==> config.mk <==
export PLATFORM = asap7
export DESIGN_NAME = hba_bus_arbiter
export DESIGN_NICKNAME = d
export VERILOG_FILES = /design/src/rtl/hba_bus_arbiter.sv
export SDC_FILE = /design/constraint.sdc
export NUM_CORES = 1
export LEC_CHECK = 0
export BUFFER_PORTS_ARGS = -buffer_cell BUFx2_ASAP7_75t_R
export CORE_MARGIN = 1
export CORE_UTILIZATION = 50
export CORNER = BC
export DETAILED_ROUTE_END_ITERATION = 12
export PLACE_DENSITY = 0.81
export SLEW_MARGIN = 20
export SYNTH_ARGS = -nofsm -noshare
export SYNTH_HDL_FRONTEND = slang
export SYNTH_SLANG_ARGS = --single-unit
==> constraint.sdc <==
# times in ps, capacitances in fF
create_clock -name hba_clk -period 185 [get_ports hba_clk]
set_input_delay 9.25 -clock hba_clk [delete_from_list [all_inputs] [get_ports hba_clk]]
set_output_delay 9.25 -clock hba_clk [all_outputs]
set_load 5 [all_outputs]
==> src/rtl/hba_bus_arbiter.sv <==
// rtl/hba_bus_arbiter.sv - round-robin HBA bus arbiter with transfer watchdog
// One transaction per grant; registered bus outputs forced to zero while hba_select is low.
module hba_bus_arbiter #(
  parameter int NUM_MASTERS    = 2,
  parameter int DBUS_WIDTH     = 8,
  parameter int ADDR_WIDTH     = 12,
  parameter int TIMEOUT_CYCLES = 16
) (
  input  logic                              hba_clk,
  input  logic                              hba_reset,
  input  logic [NUM_MASTERS-1:0]            m_req,
  input  logic [NUM_MASTERS-1:0]            m_rnw,
  input  logic [NUM_MASTERS*ADDR_WIDTH-1:0] m_abus,
  input  logic [NUM_MASTERS*DBUS_WIDTH-1:0] m_dbus,
  output logic [NUM_MASTERS-1:0]            m_grant,
  output logic [NUM_MASTERS-1:0]            m_xferack,
  output logic [NUM_MASTERS-1:0]            m_err,
  output logic [DBUS_WIDTH-1:0]             m_rdata,
  output logic                              hba_rnw,
  output logic                              hba_select,
  output logic [ADDR_WIDTH-1:0]             hba_abus,
  output logic [DBUS_WIDTH-1:0]             hba_dbus,
  input  logic                              hba_xferack,
  input  logic [DBUS_WIDTH-1:0]             hba_dbus_slave
);

  localparam int CW = $clog2(TIMEOUT_CYCLES) + 1;
  localparam int IW = (NUM_MASTERS > 1) ? $clog2(NUM_MASTERS) : 1;

  localparam logic [1:0] S_IDLE    = 2'd0;
  localparam logic [1:0] S_ACTIVE  = 2'd1;
  localparam logic [1:0] S_RELEASE = 2'd2;

  logic [1:0]             state_q,   state_d;
  logic [IW-1:0]          rr_q,      rr_d;
  logic [CW-1:0]          cnt_q,     cnt_d;
  logic [NUM_MASTERS-1:0] grant_q,   grant_d;
  logic [NUM_MASTERS-1:0] xferack_q, xferack_d;
  logic [NUM_MASTERS-1:0] err_q,     err_d;
  logic [DBUS_WIDTH-1:0]  rdata_q,   rdata_d;
  logic                   rnw_q,     rnw_d;
  logic                   select_q,  select_d;
  logic [ADDR_WIDTH-1:0]  abus_q,    abus_d;
  logic [DBUS_WIDTH-1:0]  dbus_q,    dbus_d;

  logic                   found;
  logic [IW-1:0]          win;
  logic [IW-1:0]          scan_idx;
  logic                   sel_rnw;
  logic [ADDR_WIDTH-1:0]  sel_abus;
  logic [DBUS_WIDTH-1:0]  sel_dbus;

  // Search upward from the last winner so every requester is served in turn.
  always_comb begin
    found    = 1'b0;
    win      = rr_q;
    scan_idx = rr_q;
    for (int i = 1; i <= NUM_MASTERS; i++) begin
      scan_idx = IW'((int'(rr_q) + i) % NUM_MASTERS);
      if (!found && m_req[scan_idx]) begin
        found = 1'b1;
        win   = scan_idx;
      end
    end
  end

  always_comb begin
    sel_rnw  = 1'b0;
    sel_abus = '0;
    sel_dbus = '0;
    for (int j = 0; j < NUM_MASTERS; j++) begin
      if (win == IW'(j)) begin
        sel_rnw  = m_rnw[j];
        sel_abus = m_abus[j*ADDR_WIDTH +: ADDR_WIDTH];
        sel_dbus = m_dbus[j*DBUS_WIDTH +: DBUS_WIDTH];
      end
    end
  end

  always_comb begin
    state_d   = state_q;
    rr_d      = rr_q;
    cnt_d     = cnt_q;
    grant_d   = grant_q;
    xferack_d = '0;
    err_d     = '0;
    rdata_d   = '0;
    rnw_d     = rnw_q;
    select_d  = select_q;
    abus_d    = abus_q;
    dbus_d    = dbus_q;
    case (state_q)
      S_IDLE: begin
        if (found) begin
          rr_d          = win;
          cnt_d         = '0;
          select_d      = 1'b1;
          rnw_d         = sel_rnw;
          abus_d        = sel_abus;
          dbus_d        = sel_dbus;
          grant_d       = '0;
          grant_d[win]  = 1'b1;
          state_d       = S_ACTIVE;
        end
      end
      S_ACTIVE: begin
        // A slave ack wins over a coinciding watchdog expiry.
        if (hba_xferack || (cnt_q == CW'(TIMEOUT_CYCLES - 1))) begin
          xferack_d[rr_q] = 1'b1;
          if (hba_xferack) begin
            rdata_d = rnw_q ? hba_dbus_slave : '0;
          end else begin
            err_d[rr_q] = 1'b1;
          end
          select_d = 1'b0;
          rnw_d    = 1'b0;
          abus_d   = '0;
          dbus_d   = '0;
          grant_d  = '0;
          state_d  = S_RELEASE;
        end else begin
          cnt_d = cnt_q + CW'(1);
        end
      end
      S_RELEASE: state_d = S_IDLE;
      default:   state_d = S_IDLE;
    endcase
  end

  always_ff @(posedge hba_clk or posedge hba_reset) begin
    if (hba_reset) begin
      state_q   <= S_IDLE;
      rr_q      <= IW'(NUM_MASTERS - 1);
      cnt_q     <= '0;
      grant_q   <= '0;
      xferack_q <= '0;
      err_q     <= '0;
      rdata_q   <= '0;
      rnw_q     <= 1'b0;
      select_q  <= 1'b0;
      abus_q    <= '0;
      dbus_q    <= '0;
    end else begin
      state_q   <= state_d;
      rr_q      <= rr_d;
      cnt_q     <= cnt_d;
      grant_q   <= grant_d;
      xferack_q <= xferack_d;
      err_q     <= err_d;
      rdata_q   <= rdata_d;
      rnw_q     <= rnw_d;
      select_q  <= select_d;
      abus_q    <= abus_d;
      dbus_q    <= dbus_d;
    end
  end

  assign m_grant    = grant_q;
  assign m_xferack  = xferack_q;
  assign m_err      = err_q;
  assign m_rdata    = rdata_q;
  assign hba_rnw    = rnw_q;
  assign hba_select = select_q;
  assign hba_abus   = abus_q;
  assign hba_dbus   = dbus_q;

endmodule

---- After elaboration in Yosys (flattened, before gate mapping) ----
Cells that the tools add are included.
storage, ports and cells
  register bits ........................... 44
  input port bits ......................... 55
  output and inout port bits .............. 36
  logic and storage cells ................. 80
cells by class
  add/subtract/negate cells ............... 3
  magnitude comparators ................... 6
  equality and inequality tests ........... 5
  mux-type cells .......................... 44
  reduce and logical (&&, ||, !) cells .... 11
operators by type and width
  cell                                                                    count
  8-bit 2-to-1 mux                                                        7
  12-bit 2-to-1 mux                                                       3
  12-bit case mux with 2 select lines                                     1
  2-bit 2-to-1 mux                                                        9
  8-bit case mux with 2 select lines                                      1
  1-bit 2-to-1 mux                                                        14
  5-bit 2-to-1 mux                                                        2
  5-bit case mux with 2 select lines                                      1
  1-bit by 2-bit < comparator with 1-bit output (second input constant)   4
  2-bit case mux with 2 select lines                                      2
  2-bit inequality test (second input constant)                           3
  3-bit AND reduction                                                     2
  5-bit by 1-bit adder with 5-bit output (second input constant)          1
  5-bit by 4-bit equality test with 1-bit output (second input constant)  1
  1-bit case mux with 2 select lines                                      2
  2-bit AND reduction                                                     2
  1-bit logical AND                                                       3
  1-bit adder (second input constant)                                     2
  1-bit demux with 1-bit select                                           2
  2-bit by 1-bit equality test with 1-bit output (second input constant)  1
  1-bit >= comparator (second input constant)                             2
  2-bit logical NOT                                                       1
  2-bit nonzero test                                                      1
  1-bit logical NOT                                                       1
  1-bit logical OR                                                        1

---- Longest topological paths before layout ----
Gate-level depths: netlist of run 1.
  depth after elaboration ................. 13
  mapped depth ............................ 6

---- Worst setup path before layout of run 1 ----
OpenSTA, ideal clock, no wires.
  path kind ............................... register to register
  start point ............................. register cnt_q[0]
  end point ............................... register abus_q[0] (netlist: hba_abus[0])
  library setup time ...................... 5.3 ps
  arrival ................................. 166.4 ps
  data required time ...................... 179.7 ps
  slack ................................... 13.2 ps
  cell stages (with the launch flop) ...... 6
  path buffers ............................ 1
  period minus slack after synthesis ...... 171.8 ps
  path through ............................ DFFASRHQNx1 > OR4x1 > OA21x2 > OA21x2 > BUFx6f > AO22x2
on the way
  word-level cells in the longest chain between the ends .. 4
RTL lines
  item                                            line  source
  from (decl)                                     36    logic [CW-1:0] cnt_q, cnt_d;
  from (signal assigned)                          146   cnt_q <= cnt_d;
  5-bit by 4-bit equality test with 1-bit output  108   if (hba_xferack || (cnt_q == CW'(TIMEOUT_CYCLES - 1))) begin
  1-bit logical OR                                108
  2-bit inequality test (no line)                 -
  3-bit AND reduction (no line)                   -
  to (signal assigned)                            153   abus_q <= abus_d;
  to (decl)                                       43    logic [ADDR_WIDTH-1:0] abus_q, abus_d;
No other way between the ends.
A chain may end at the register's enable or synchronous reset.

---- Worst setup path after layout of run 1 ----
  start point ............................. register rr_q
  end point ............................... register abus_q[7] (netlist: hba_abus[7])
on the way
  word-level cells in the longest chain between the ends .. 10
  elaborated cells on any way between the ends .. 17
RTL lines
  item                                                  line  source
  from (decl)                                           35    logic [IW-1:0] rr_q, rr_d;
  from (signal assigned)                                133   rr_q <= IW'(NUM_MASTERS - 1);
  from (signal assigned)                                145   rr_q <= rr_d;
  1-bit adder                                           59    scan_idx = IW'((int'(rr_q) + i) % NUM_MASTERS);
  1-bit 2-to-1 mux (not written as such) (2 in series)  60    if (!found && m_req[scan_idx]) begin
  1-bit 2-to-1 mux                                      60
  1-bit logical NOT                                     60
  1-bit logical AND                                     60
  1-bit 2-to-1 mux                                      60
  12-bit 2-to-1 mux                                     72    if (win == IW'(j)) begin
  12-bit 2-to-1 mux                                     94    if (found) begin
  12-bit case mux with 2 select lines                   92    case (state_q)
Several ways; a longest one is shown, not always the timed one. The select of a mux whose other input is x is not followed.

==> results of run 1 <==
per-stage QoR:
| step | setup WS [ps] | area, sq um | instances |
|---|---|---|---|
| 3_5_place_dp | 8.14 | 41.5 | 405 |
| 5_1_grt | 0.351 | 47.5 | 484 |
| 2_1_floorplan | 13.2 | 33.2 | 258 |
| 4_1_cts | 3.90 | 47.3 | 483 |
| 6_report | 3.64 | 47.5 | 484 |
| 3_3_place_gp | 11.3 | 41.5 | 405 |
power groups by stage:
stage / Combinational, W / Clock (W) / Sequential [W]
2_1_floorplan: 0.000723 / 0 / 0.000520
3_3_place_gp: 0.000908 / 0 / 0.000516
3_5_place_dp: 0.000918 / 0 / 0.000518
4_1_cts: 0.00100 / 0.000179 / 0.000509
5_1_grt: 0.00106 / 0.000189 / 0.000514
6_report: 0.00102 / 0.000179 / 0.000509
cell families after synthesis:
logic type	synth area share, %
buffers and inverters	10.0
other	0.139
AND/OR/NAND/NOR	15.8
AO/OA/AOI/OAI	20.8
flip-flops	53.2
cells in the mapped netlist (all sizes together):
cell	number	area, sq um
OR3	2	0.219
AO32	3	0.350
TIEHI	1	0.0437
AO22	22	3.18
NOR2	3	0.262
AND4	3	0.335
BUF	12	1.04
AOI21	1	0.117
AO21	26	2.27
DFFASRHQN	44	16.7
NOR3	1	0.160
AND3	25	2.19
AND2	12	1.05
NAND2	3	0.262
OR2	2	0.262
INV	48	2.11
AO221	2	0.292
OA21	2	0.204
OR4	2	0.219
OA211	1	0.117
flip-flops by register name, summed over array words and instances, names as in the netlist:
| signal | cells |
|---|---|
| state_q | 2 |
| hba_select | 1 |
| m_err | 2 |
| m_rdata | 8 |
| m_xferack | 2 |
| cnt_q | 5 |
| hba_dbus | 8 |
| hba_rnw | 1 |
| m_grant | 2 |
| hba_abus | 12 |
| rr_q | 1 |
metal layers:
| metal | routed length, um | up-vias |
|---|---|---|
| M2 | 248 | 1494 |
| M4 | 103 | 53 |
| M6 | 0 | 0 |
| M1 | - | 1089 |
| M7 | 0 | - |
| M3 | 405 | 247 |
| M5 | 52 | 0 |
how the worst max path moves through the flow:
stage	cells past startpoint	to	from
after floorplan	5	hba_abus[0]$_DFFE_PP0P_	cnt_q[0]$_DFFE_PP0P_
after global placement	4	hba_abus[0]$_DFFE_PP0P_	cnt_q[3]$_DFFE_PP0P_
after detailed placement	4	hba_abus[0]$_DFFE_PP0P_	cnt_q[3]$_DFFE_PP0P_
after CTS	4	hba_abus[0]$_DFFE_PP0P_	cnt_q[3]$_DFFE_PP0P_
after global routing	6	hba_abus[7]$_DFFE_PP0P_	rr_q$_DFFE_PP1P_
final	6	hba_abus[7]$_DFFE_PP0P_	rr_q$_DFFE_PP1P_
timing repair:
action | in CTS | in global routing
gates resized for setup | 0 | 3
endpoints found under the setup margin | 0 | 10
hold buffers | 70 | 0
endpoints found under the hold margin | 45 | 0
critical path, cell delays in order (launching register included):
cell         delay [ps]
DFFASRHQNx1          53
NAND2x1              22
BUFx4f               27
AND3x1               22
AO21x1               13
BUFx2                13
AO22x2               15
final cells by class:
type / instances / area (sq um)
Sequential cell: 44 / 16.7
Fill cell: 266 / 14.2
Multi-Input combinational cell: 111 / 11.6
Tie cell: 44 / 1.92
Clock inverter: 3 / 0.277
Inverter: 48 / 2.11
Timing Repair Buffer: 171 / 12.8
Clock buffer: 5 / 0.365
Tap cell: 58 / 1.69
==> results.toml, run 1 <==
[placement]
dp_hpwl_um = 526
port_buffers = 90
routabilityCongestion = 0.548

[floorplanning]
core-area_sq_um = 61.7
start_util_pct = 50.8
dieArea_sq_um = 98.4
rows = 29
die_x_um = 9.92
boundaryPins = 91
fp.dieH_um = 9.92

[detailed_routing]
ant_nets = 0
vias = 2883
drc = 0
wl_um = 810
via_per_inst = 5.96
drt_first_pass_iters = 3
wl_per_cell_um = 1.67
first_iter_violations = 72

[layout]
post-route-util_pct = 76.9
diodes = 0
final_common_cell = "BUFx2"
final_nets = 480
layout_common_cells = "BUFx2 (165), INVx1 (47), DFFASRHQNx1 (44), TIEHIx1 (44), AO21x1 (26)"
drive_above_1_share_pct = 52.3
area_growth_pct = 51.5

[sta]
clock-skew-final_ps = 3.80
layout_min_cycle_time_ps = 181
fin_setup_tns_ps = 0
tightest_slew_ps = 110
finalHoldViolCount = 0
rsz0062_at_grt = "false"
relSlewSlack_pct = 65.5
finalCritPeriodShare_pct = 98.0
fmax_ghz = 5.51
maxSlewViolCount = 0
setup_viol = 0
hold_ws_ps = 4.84

[global_routing]
grt_use_total_pct = 10.4
grt_pass1_vias = 2891
busiest_layer = "M3"
gr-total-overflow = 0
use_m2_pct = 20.8
grt_max_degree = 31
grt_pass1_wl_mm = 1.30
m3_usage_pct = 22.0
use_m4_pct = 3.56

[pwr]
netSwitchingFraction_pct = 42.7
clkPwrFrac_pct = 10.4
p_per_area_nw_per_um2 = 36000
p_leak_nw = 22.4
p_int_w = 0.000980
power_frac_seq_pct = 29.7
pwr-share-comb_pct = 59.8
p_total_w = 0.00171
peakVddDrop_v = 0.0111
p_sw_w = 0.000731

[clock_tree]
cts_num_sinks = 44
cts.clk_slew.worst_paths_ps = 31
clk_latency_ps = 42
cts_buffer_depth = 2
clk_root_buffer_cell = "BUFx2"
cts_tree = "done"
cts_made_buffers = 5
htreeDepth = 2
cts_setup_buffers = 0

[setup_path]
critPathKind = "flip-flop to flip-flop"
timing.rr.end = "hba_abus[7]$_DFFE_PP0P_"
cp-start-kind = "flip-flop"
worst_ep_required_time_ps = 214
reg2regPathDepth = 6
reg2reg_from = "rr_q$_DFFE_PP1P_"
regToRegSetupSlack_ps = 4
end_kind = "flip-flop"
crit_arrival_ps = 211
cp_max_fo = 22

[synth]
syn-cell-area_sq_um = 31.4
ys_types = 28
syn_area_per_cell_sq_um = 0.146
syn_inst = 215
synth_seq_area_share_pct = 53.2
yosysWarnings = 1
synth_seq_cells = 44

[hold_path]
min-delay-start = "hba_xferack"
min_to = "m_err[1]$_DFF_PP0_"
holdPathStages = 5
min_path_type = "input port to flip-flop"

[flow_run]
maxCapViolCount = 0

[status]
status = "completed"
Power figures use the tool's default switching activity.
==> run 2, diff against run 1 <==
CORE_UTILIZATION = 52   (was 50)
CTS_BUF_LIST = BUFx4_ASAP7_75t_R BUFx8_ASAP7_75t_R   (was not set)
PLACE_DENSITY = 0.83   (was 0.81)
SETUP_SLACK_MARGIN = 30.0   (was not set)
==> run 2 against run 1 <==
The flow now finishes with violations (negative hold slack). Flip-flop and latch count did not move. Utilization is 6.5 points higher. Worst setup slack better by 18 ps. Non-clock buffer count grew 1. Combinational power rose by 6%. Sequential share of layout area down 0.88 points. Power rose by 4.6%. Clock power rose by 11%. Critical path type unchanged. Largest cell class unchanged. Highest routed layer unchanged.
==> results.toml, run 2 (synthesis results as in run 1) <==
[floorplanning]
start_util_pct = 53.7
dieArea_sq_um = 95.4
boundaryPins = 91
core-area_sq_um = 58.4
fp.dieH_um = 9.77
die_x_um = 9.77
rows = 28

[sta]
layout_min_cycle_time_ps = 163
finalCritPeriodShare_pct = 88.3
finalHoldViolCount = 2
clock-skew-final_ps = 2.08
maxSlewViolCount = 0
fin_setup_tns_ps = 0
setup_viol = 0
tightest_slew_ps = 108
rsz0062_at_grt = "true"
fmax_ghz = 6.12
relSlewSlack_pct = 66.3
hold_ws_ps = -0.139

[setup_path]
worst_ep_required_time_ps = 214
end_kind = "flip-flop"
cp-start-kind = "flip-flop"
critPathKind = "flip-flop to flip-flop"
cp_max_fo = 5
crit_arrival_ps = 193
startpoint = "cnt_q[0]$_DFFE_PP0P_"
reg2reg_from = "cnt_q[0]$_DFFE_PP0P_"

[placement]
dp_hpwl_um = 516
port_buffers = 90
placed_area_sq_um = 41.6
routabilityCongestion = 0.517

[pwr]
peakVddDrop_v = 0.0110
p_per_area_nw_per_um2 = 36700
p_leak_nw = 23.9

[global_routing]
grt_pass1_wl_mm = 1.32
grt_use_total_pct = 10.8
grt_max_degree = 31
gr-total-overflow = 0
grt_pass1_vias = 2833

[detailed_routing]
wl_per_cell_um = 1.79
ant_nets = 0
via_per_inst = 6.12
drt_first_pass_iters = 4
vias = 2973
wl_um = 871
drc = 0
first_iter_violations = 37

[clock_tree]
htreeDepth = 2
clk_root_buffer_cell = "BUFx4"
cts_made_buffers = 5
clk_latency_ps = 42
cts_buffer_depth = 2
cts_tree = "done"
cts_num_sinks = 44
cts.clk_slew.worst_paths_ps = 19

[layout]
final_area_sq_um = 48.7
largest_reg_flops = 12
fillCellCount = 224
layout_common_cells = "BUFx2 (150), INVx1 (47), DFFASRHQNx1 (44), TIEHIx1 (44), AO21x1 (26)"
final_common_cell = "BUFx2"
final_nets = 484
drive_above_1_share_pct = 53.3
post-route-util_pct = 83.5
area_growth_pct = 55.4
diodes = 0

[status]
failed_checks = "negative hold slack"
status = "finished, violations left"

[flow_run]
maxCapViolCount = 0

[hold_path]
min_path_type = "input port to asynchronous set/reset pin"
[run 2: cell types whose count changed in the layout (fill, tap and decap cells not counted), sizes merged]
| cell | before | now |
|---|---|---|
| INV | 51 | 50 |
| OA21 | 3 | 6 |
| BUF | 176 | 178 |
[run 2: worst paths after layout]
path | end | slack (ps) | depth (start not counted)
max | m_err[0]$_DFF_PP0_ | 22 | 5
min | hba_abus[11]$_DFFE_PP0P_ | -0.1 | 3
max reg2reg | m_err[0]$_DFF_PP0_ | 22 | 5
min reg2reg | hba_abus[0]$_DFFE_PP0P_ | 48 | 2
max in group asynchronous | hba_dbus[3]$_DFFE_PP0P_ | 121 | 4
min in group hba_clk | m_rdata[3]$_DFF_PP0_ | 1 | 4
[run 2: report_power, final]
| part | total (W) | leakage, nW | switching, W | internal (W) |
|---|---|---|---|---|
| Sequential | 0.000509 | 4.75 | 0.0000459 | 0.000463 |
| Clock | 0.000199 | 0.538 | 0.000116 | 0.0000824 |
| Combinational | 0.00108 | 18.6 | 0.000582 | 0.000500 |
| Total | 0.00179 | 23.9 | 0.000745 | 0.00105 |
[run 2: critical path: stages (launching register included)]
cell	delay (ps)
DFFASRHQNx1	44
OR4x1	34
OA21x2	25
OR2x6	23
INVx4	6
AND3x1	17
[run 2: cell type report]
cell class                      instances  area [sq um]  share of cell area [%]
Tap cell                               56          1.63                    3.35
Inverter                               48          2.14                    4.40
Sequential cell                        44          16.7                    34.2
Multi-Input combinational cell        114          12.2                    25.0
Clock inverter                          2         0.131                   0.269
Timing Repair Buffer                  172          13.4                    27.6
Tie cell                               44          1.92                    3.95
Clock buffer                            6         0.612                    1.26
[run 2: what timing repair did]
| action | in CTS | in global routing |
|---|---|---|
| hold buffers | 60 | 0 |
| endpoints found under the setup margin | 28 | 39 |
| pin swaps | 3 | 8 |
| resized for setup | 8 | 7 |
| setup buffers | 5 | 5 |
| endpoints found under the hold margin | 45 | 0 |
| cloned | 1 | 3 |
[run 2: through the flow]
step	worst slack, ps	power (W)	instances
floorplan	13.6	0.00125	258
global placement	12.9	0.00143	404
detailed placement	10.8	0.00144	404
CTS	23.4	0.00170	478
global route	20.2	0.00183	486
finish	21.6	0.00179	486
[run 2: layer usage]
layer,vias up,GRT usage (%),wire [um]
M6,0,0,0
M4,53,3.33,117
M2,1540,21.6,255
M7,-,0,0
M3,278,23.3,452
M5,0,4.13,45
M1,1102,-,-
==> run 3, diff against run 2 <==
RECOVER_POWER = 50   (was not set)
==> run 3 against run 2 <==
The flow still finishes with violations (negative hold slack). Cell area is essentially flat. Register-to-register slack is essentially flat. Non-clock buffer count is the same. First-iteration DRC count grew 27%. Hold slack is essentially flat. Highest routed layer unchanged.
==> results.toml, run 3 (synthesis results as in run 1) <==
[layout]
final_nets = 484
largest_reg_flops = 12
drive_above_1_share_pct = 53.3
diodes = 0
layout_common_cells = "BUFx2 (152), INVx1 (47), DFFASRHQNx1 (44), TIEHIx1 (44), AO21x1 (26)"
fillCellCount = 225
fin_cells = 486
area_growth_pct = 55.3
final_common_cell = "BUFx2"

[global_routing]
grt_pass1_vias = 2833
gr-total-overflow = 0
grt_pass1_wl_mm = 1.32
grt_max_degree = 31
grt_use_total_pct = 10.8

[setup_path]
critPathKind = "flip-flop to flip-flop"
timing.rr.end = "m_err[0]$_DFF_PP0_"
worst_ep_required_time_ps = 214
cp-start-kind = "flip-flop"
crit_arrival_ps = 193
cp_max_fo = 5
end_kind = "flip-flop"
reg2reg_from = "cnt_q[0]$_DFFE_PP0P_"
regToRegSetupSlack_ps = 22
reg2regPathDepth = 5

[placement]
place_inst = 404
dp_hpwl_um = 516
routabilityCongestion = 0.517
port_buffers = 90

[pwr]
peakVddDrop_v = 0.0110
p_leak_nw = 23.9
p_per_area_nw_per_um2 = 36800
p_total_w = 0.00179

[clock_tree]
cts_tree = "done"
clk_latency_ps = 42
cts_buffer_depth = 2
cts_num_sinks = 44
htreeDepth = 2
cts.clk_slew.worst_paths_ps = 19
cts_made_buffers = 5
clk_root_buffer_cell = "BUFx4"

[sta]
setup_viol = 0
rsz0062_at_grt = "true"
hold_ws_ps = -0.100
fin_setup_tns_ps = 0
clock-skew-final_ps = 2.03
tightest_slew_ps = 108
finalHoldViolCount = 1
maxSlewViolCount = 0
layout_min_cycle_time_ps = 163
fmax_ghz = 6.13
relSlewSlack_pct = 66.2
finalCritPeriodShare_pct = 88.2

[detailed_routing]
drc = 0
via_per_inst = 6.28
vias = 3053
drt_first_pass_iters = 4
first_iter_violations = 47
wl_per_cell_um = 1.80
ant_nets = 0
wl_um = 873

[floorplanning]
rows = 28
dieArea_sq_um = 95.4
die_x_um = 9.77
boundaryPins = 91
fp.dieH_um = 9.77
core-area_sq_um = 58.4
start_util_pct = 53.7

[flow_run]
maxCapViolCount = 0

[status]
failed_checks = "negative hold slack"
status = "finished, violations left"

[hold_path]
min_path_type = "input port to asynchronous set/reset pin"
==> run 3: final cells by class <==
cell class	instances	area [sq um]	area share, %
Inverter	48	2.14	4.40
Multi-Input combinational cell	114	12.2	25.0
Sequential cell	44	16.7	34.3
Clock inverter	2	0.131	0.269
Tap cell	56	1.63	3.35
Clock buffer	6	0.612	1.26
Timing Repair Buffer	172	13.4	27.5
Tie cell	44	1.92	3.95
==> run 3: worst max path at each step <==
stage                          from                      end  cells past startpoint
2_1_floorplan  cnt_q[0]$_DFFE_PP0P_  hba_abus[0]$_DFFE_PP0P_                      5
3_3_place_gp   cnt_q[3]$_DFFE_PP0P_  hba_abus[0]$_DFFE_PP0P_                      4
3_5_place_dp   cnt_q[3]$_DFFE_PP0P_  hba_abus[0]$_DFFE_PP0P_                      4
4_1_cts        cnt_q[0]$_DFFE_PP0P_       m_err[0]$_DFF_PP0_                      5
5_1_grt        cnt_q[0]$_DFFE_PP0P_       m_err[0]$_DFF_PP0_                      5
6_report       cnt_q[0]$_DFFE_PP0P_       m_err[0]$_DFF_PP0_                      5
==> run 3: stage by stage <==
stage,instance area (sq um),setup slack (ps),utilization [%]
floorplan,33.3,13.6,-
global placement,41.6,12.9,71.2
detailed placement,41.6,10.8,71.2
CTS,47.5,23.4,81.4
global route,48.7,20.2,83.4
finish,48.7,21.9,83.4
==> run 3: timing repair <==
item                                    4_1_cts  5_1_grt
cloned                                        1        3
endpoints found under the setup margin       28       39
pin swaps                                     3        8
gates resized for setup                       8        7
setup buffers                                 5        5
hold buffers                                 60        0
endpoints found under the hold margin        45        0
==> run 3: worst max-delay path, cell delays in order, from the launching register on <==
cell and delay [ps]:
DFFASRHQNx1 44, OR4x1 34, OA21x2 25, OR2x6 22, INVx4 6, AND3x1 17
==> run 3: routing by layer <==
| metal | wire [um] | GRT usage [%] |
|---|---|---|
| M4 | 129 | 3.33 |
| M7 | 0 | 0 |
| M5 | 43 | 4.13 |
| M6 | 0 | 0 |
| M3 | 450 | 23.3 |
| M2 | 250 | 21.6 |
==> run 3: report_power, final <==
| part | internal (W) | switching, W |
|---|---|---|
| combinational | 0.000500 | 0.000583 |
| clock | 0.0000824 | 0.000117 |
| sequential | 0.000463 | 0.0000460 |
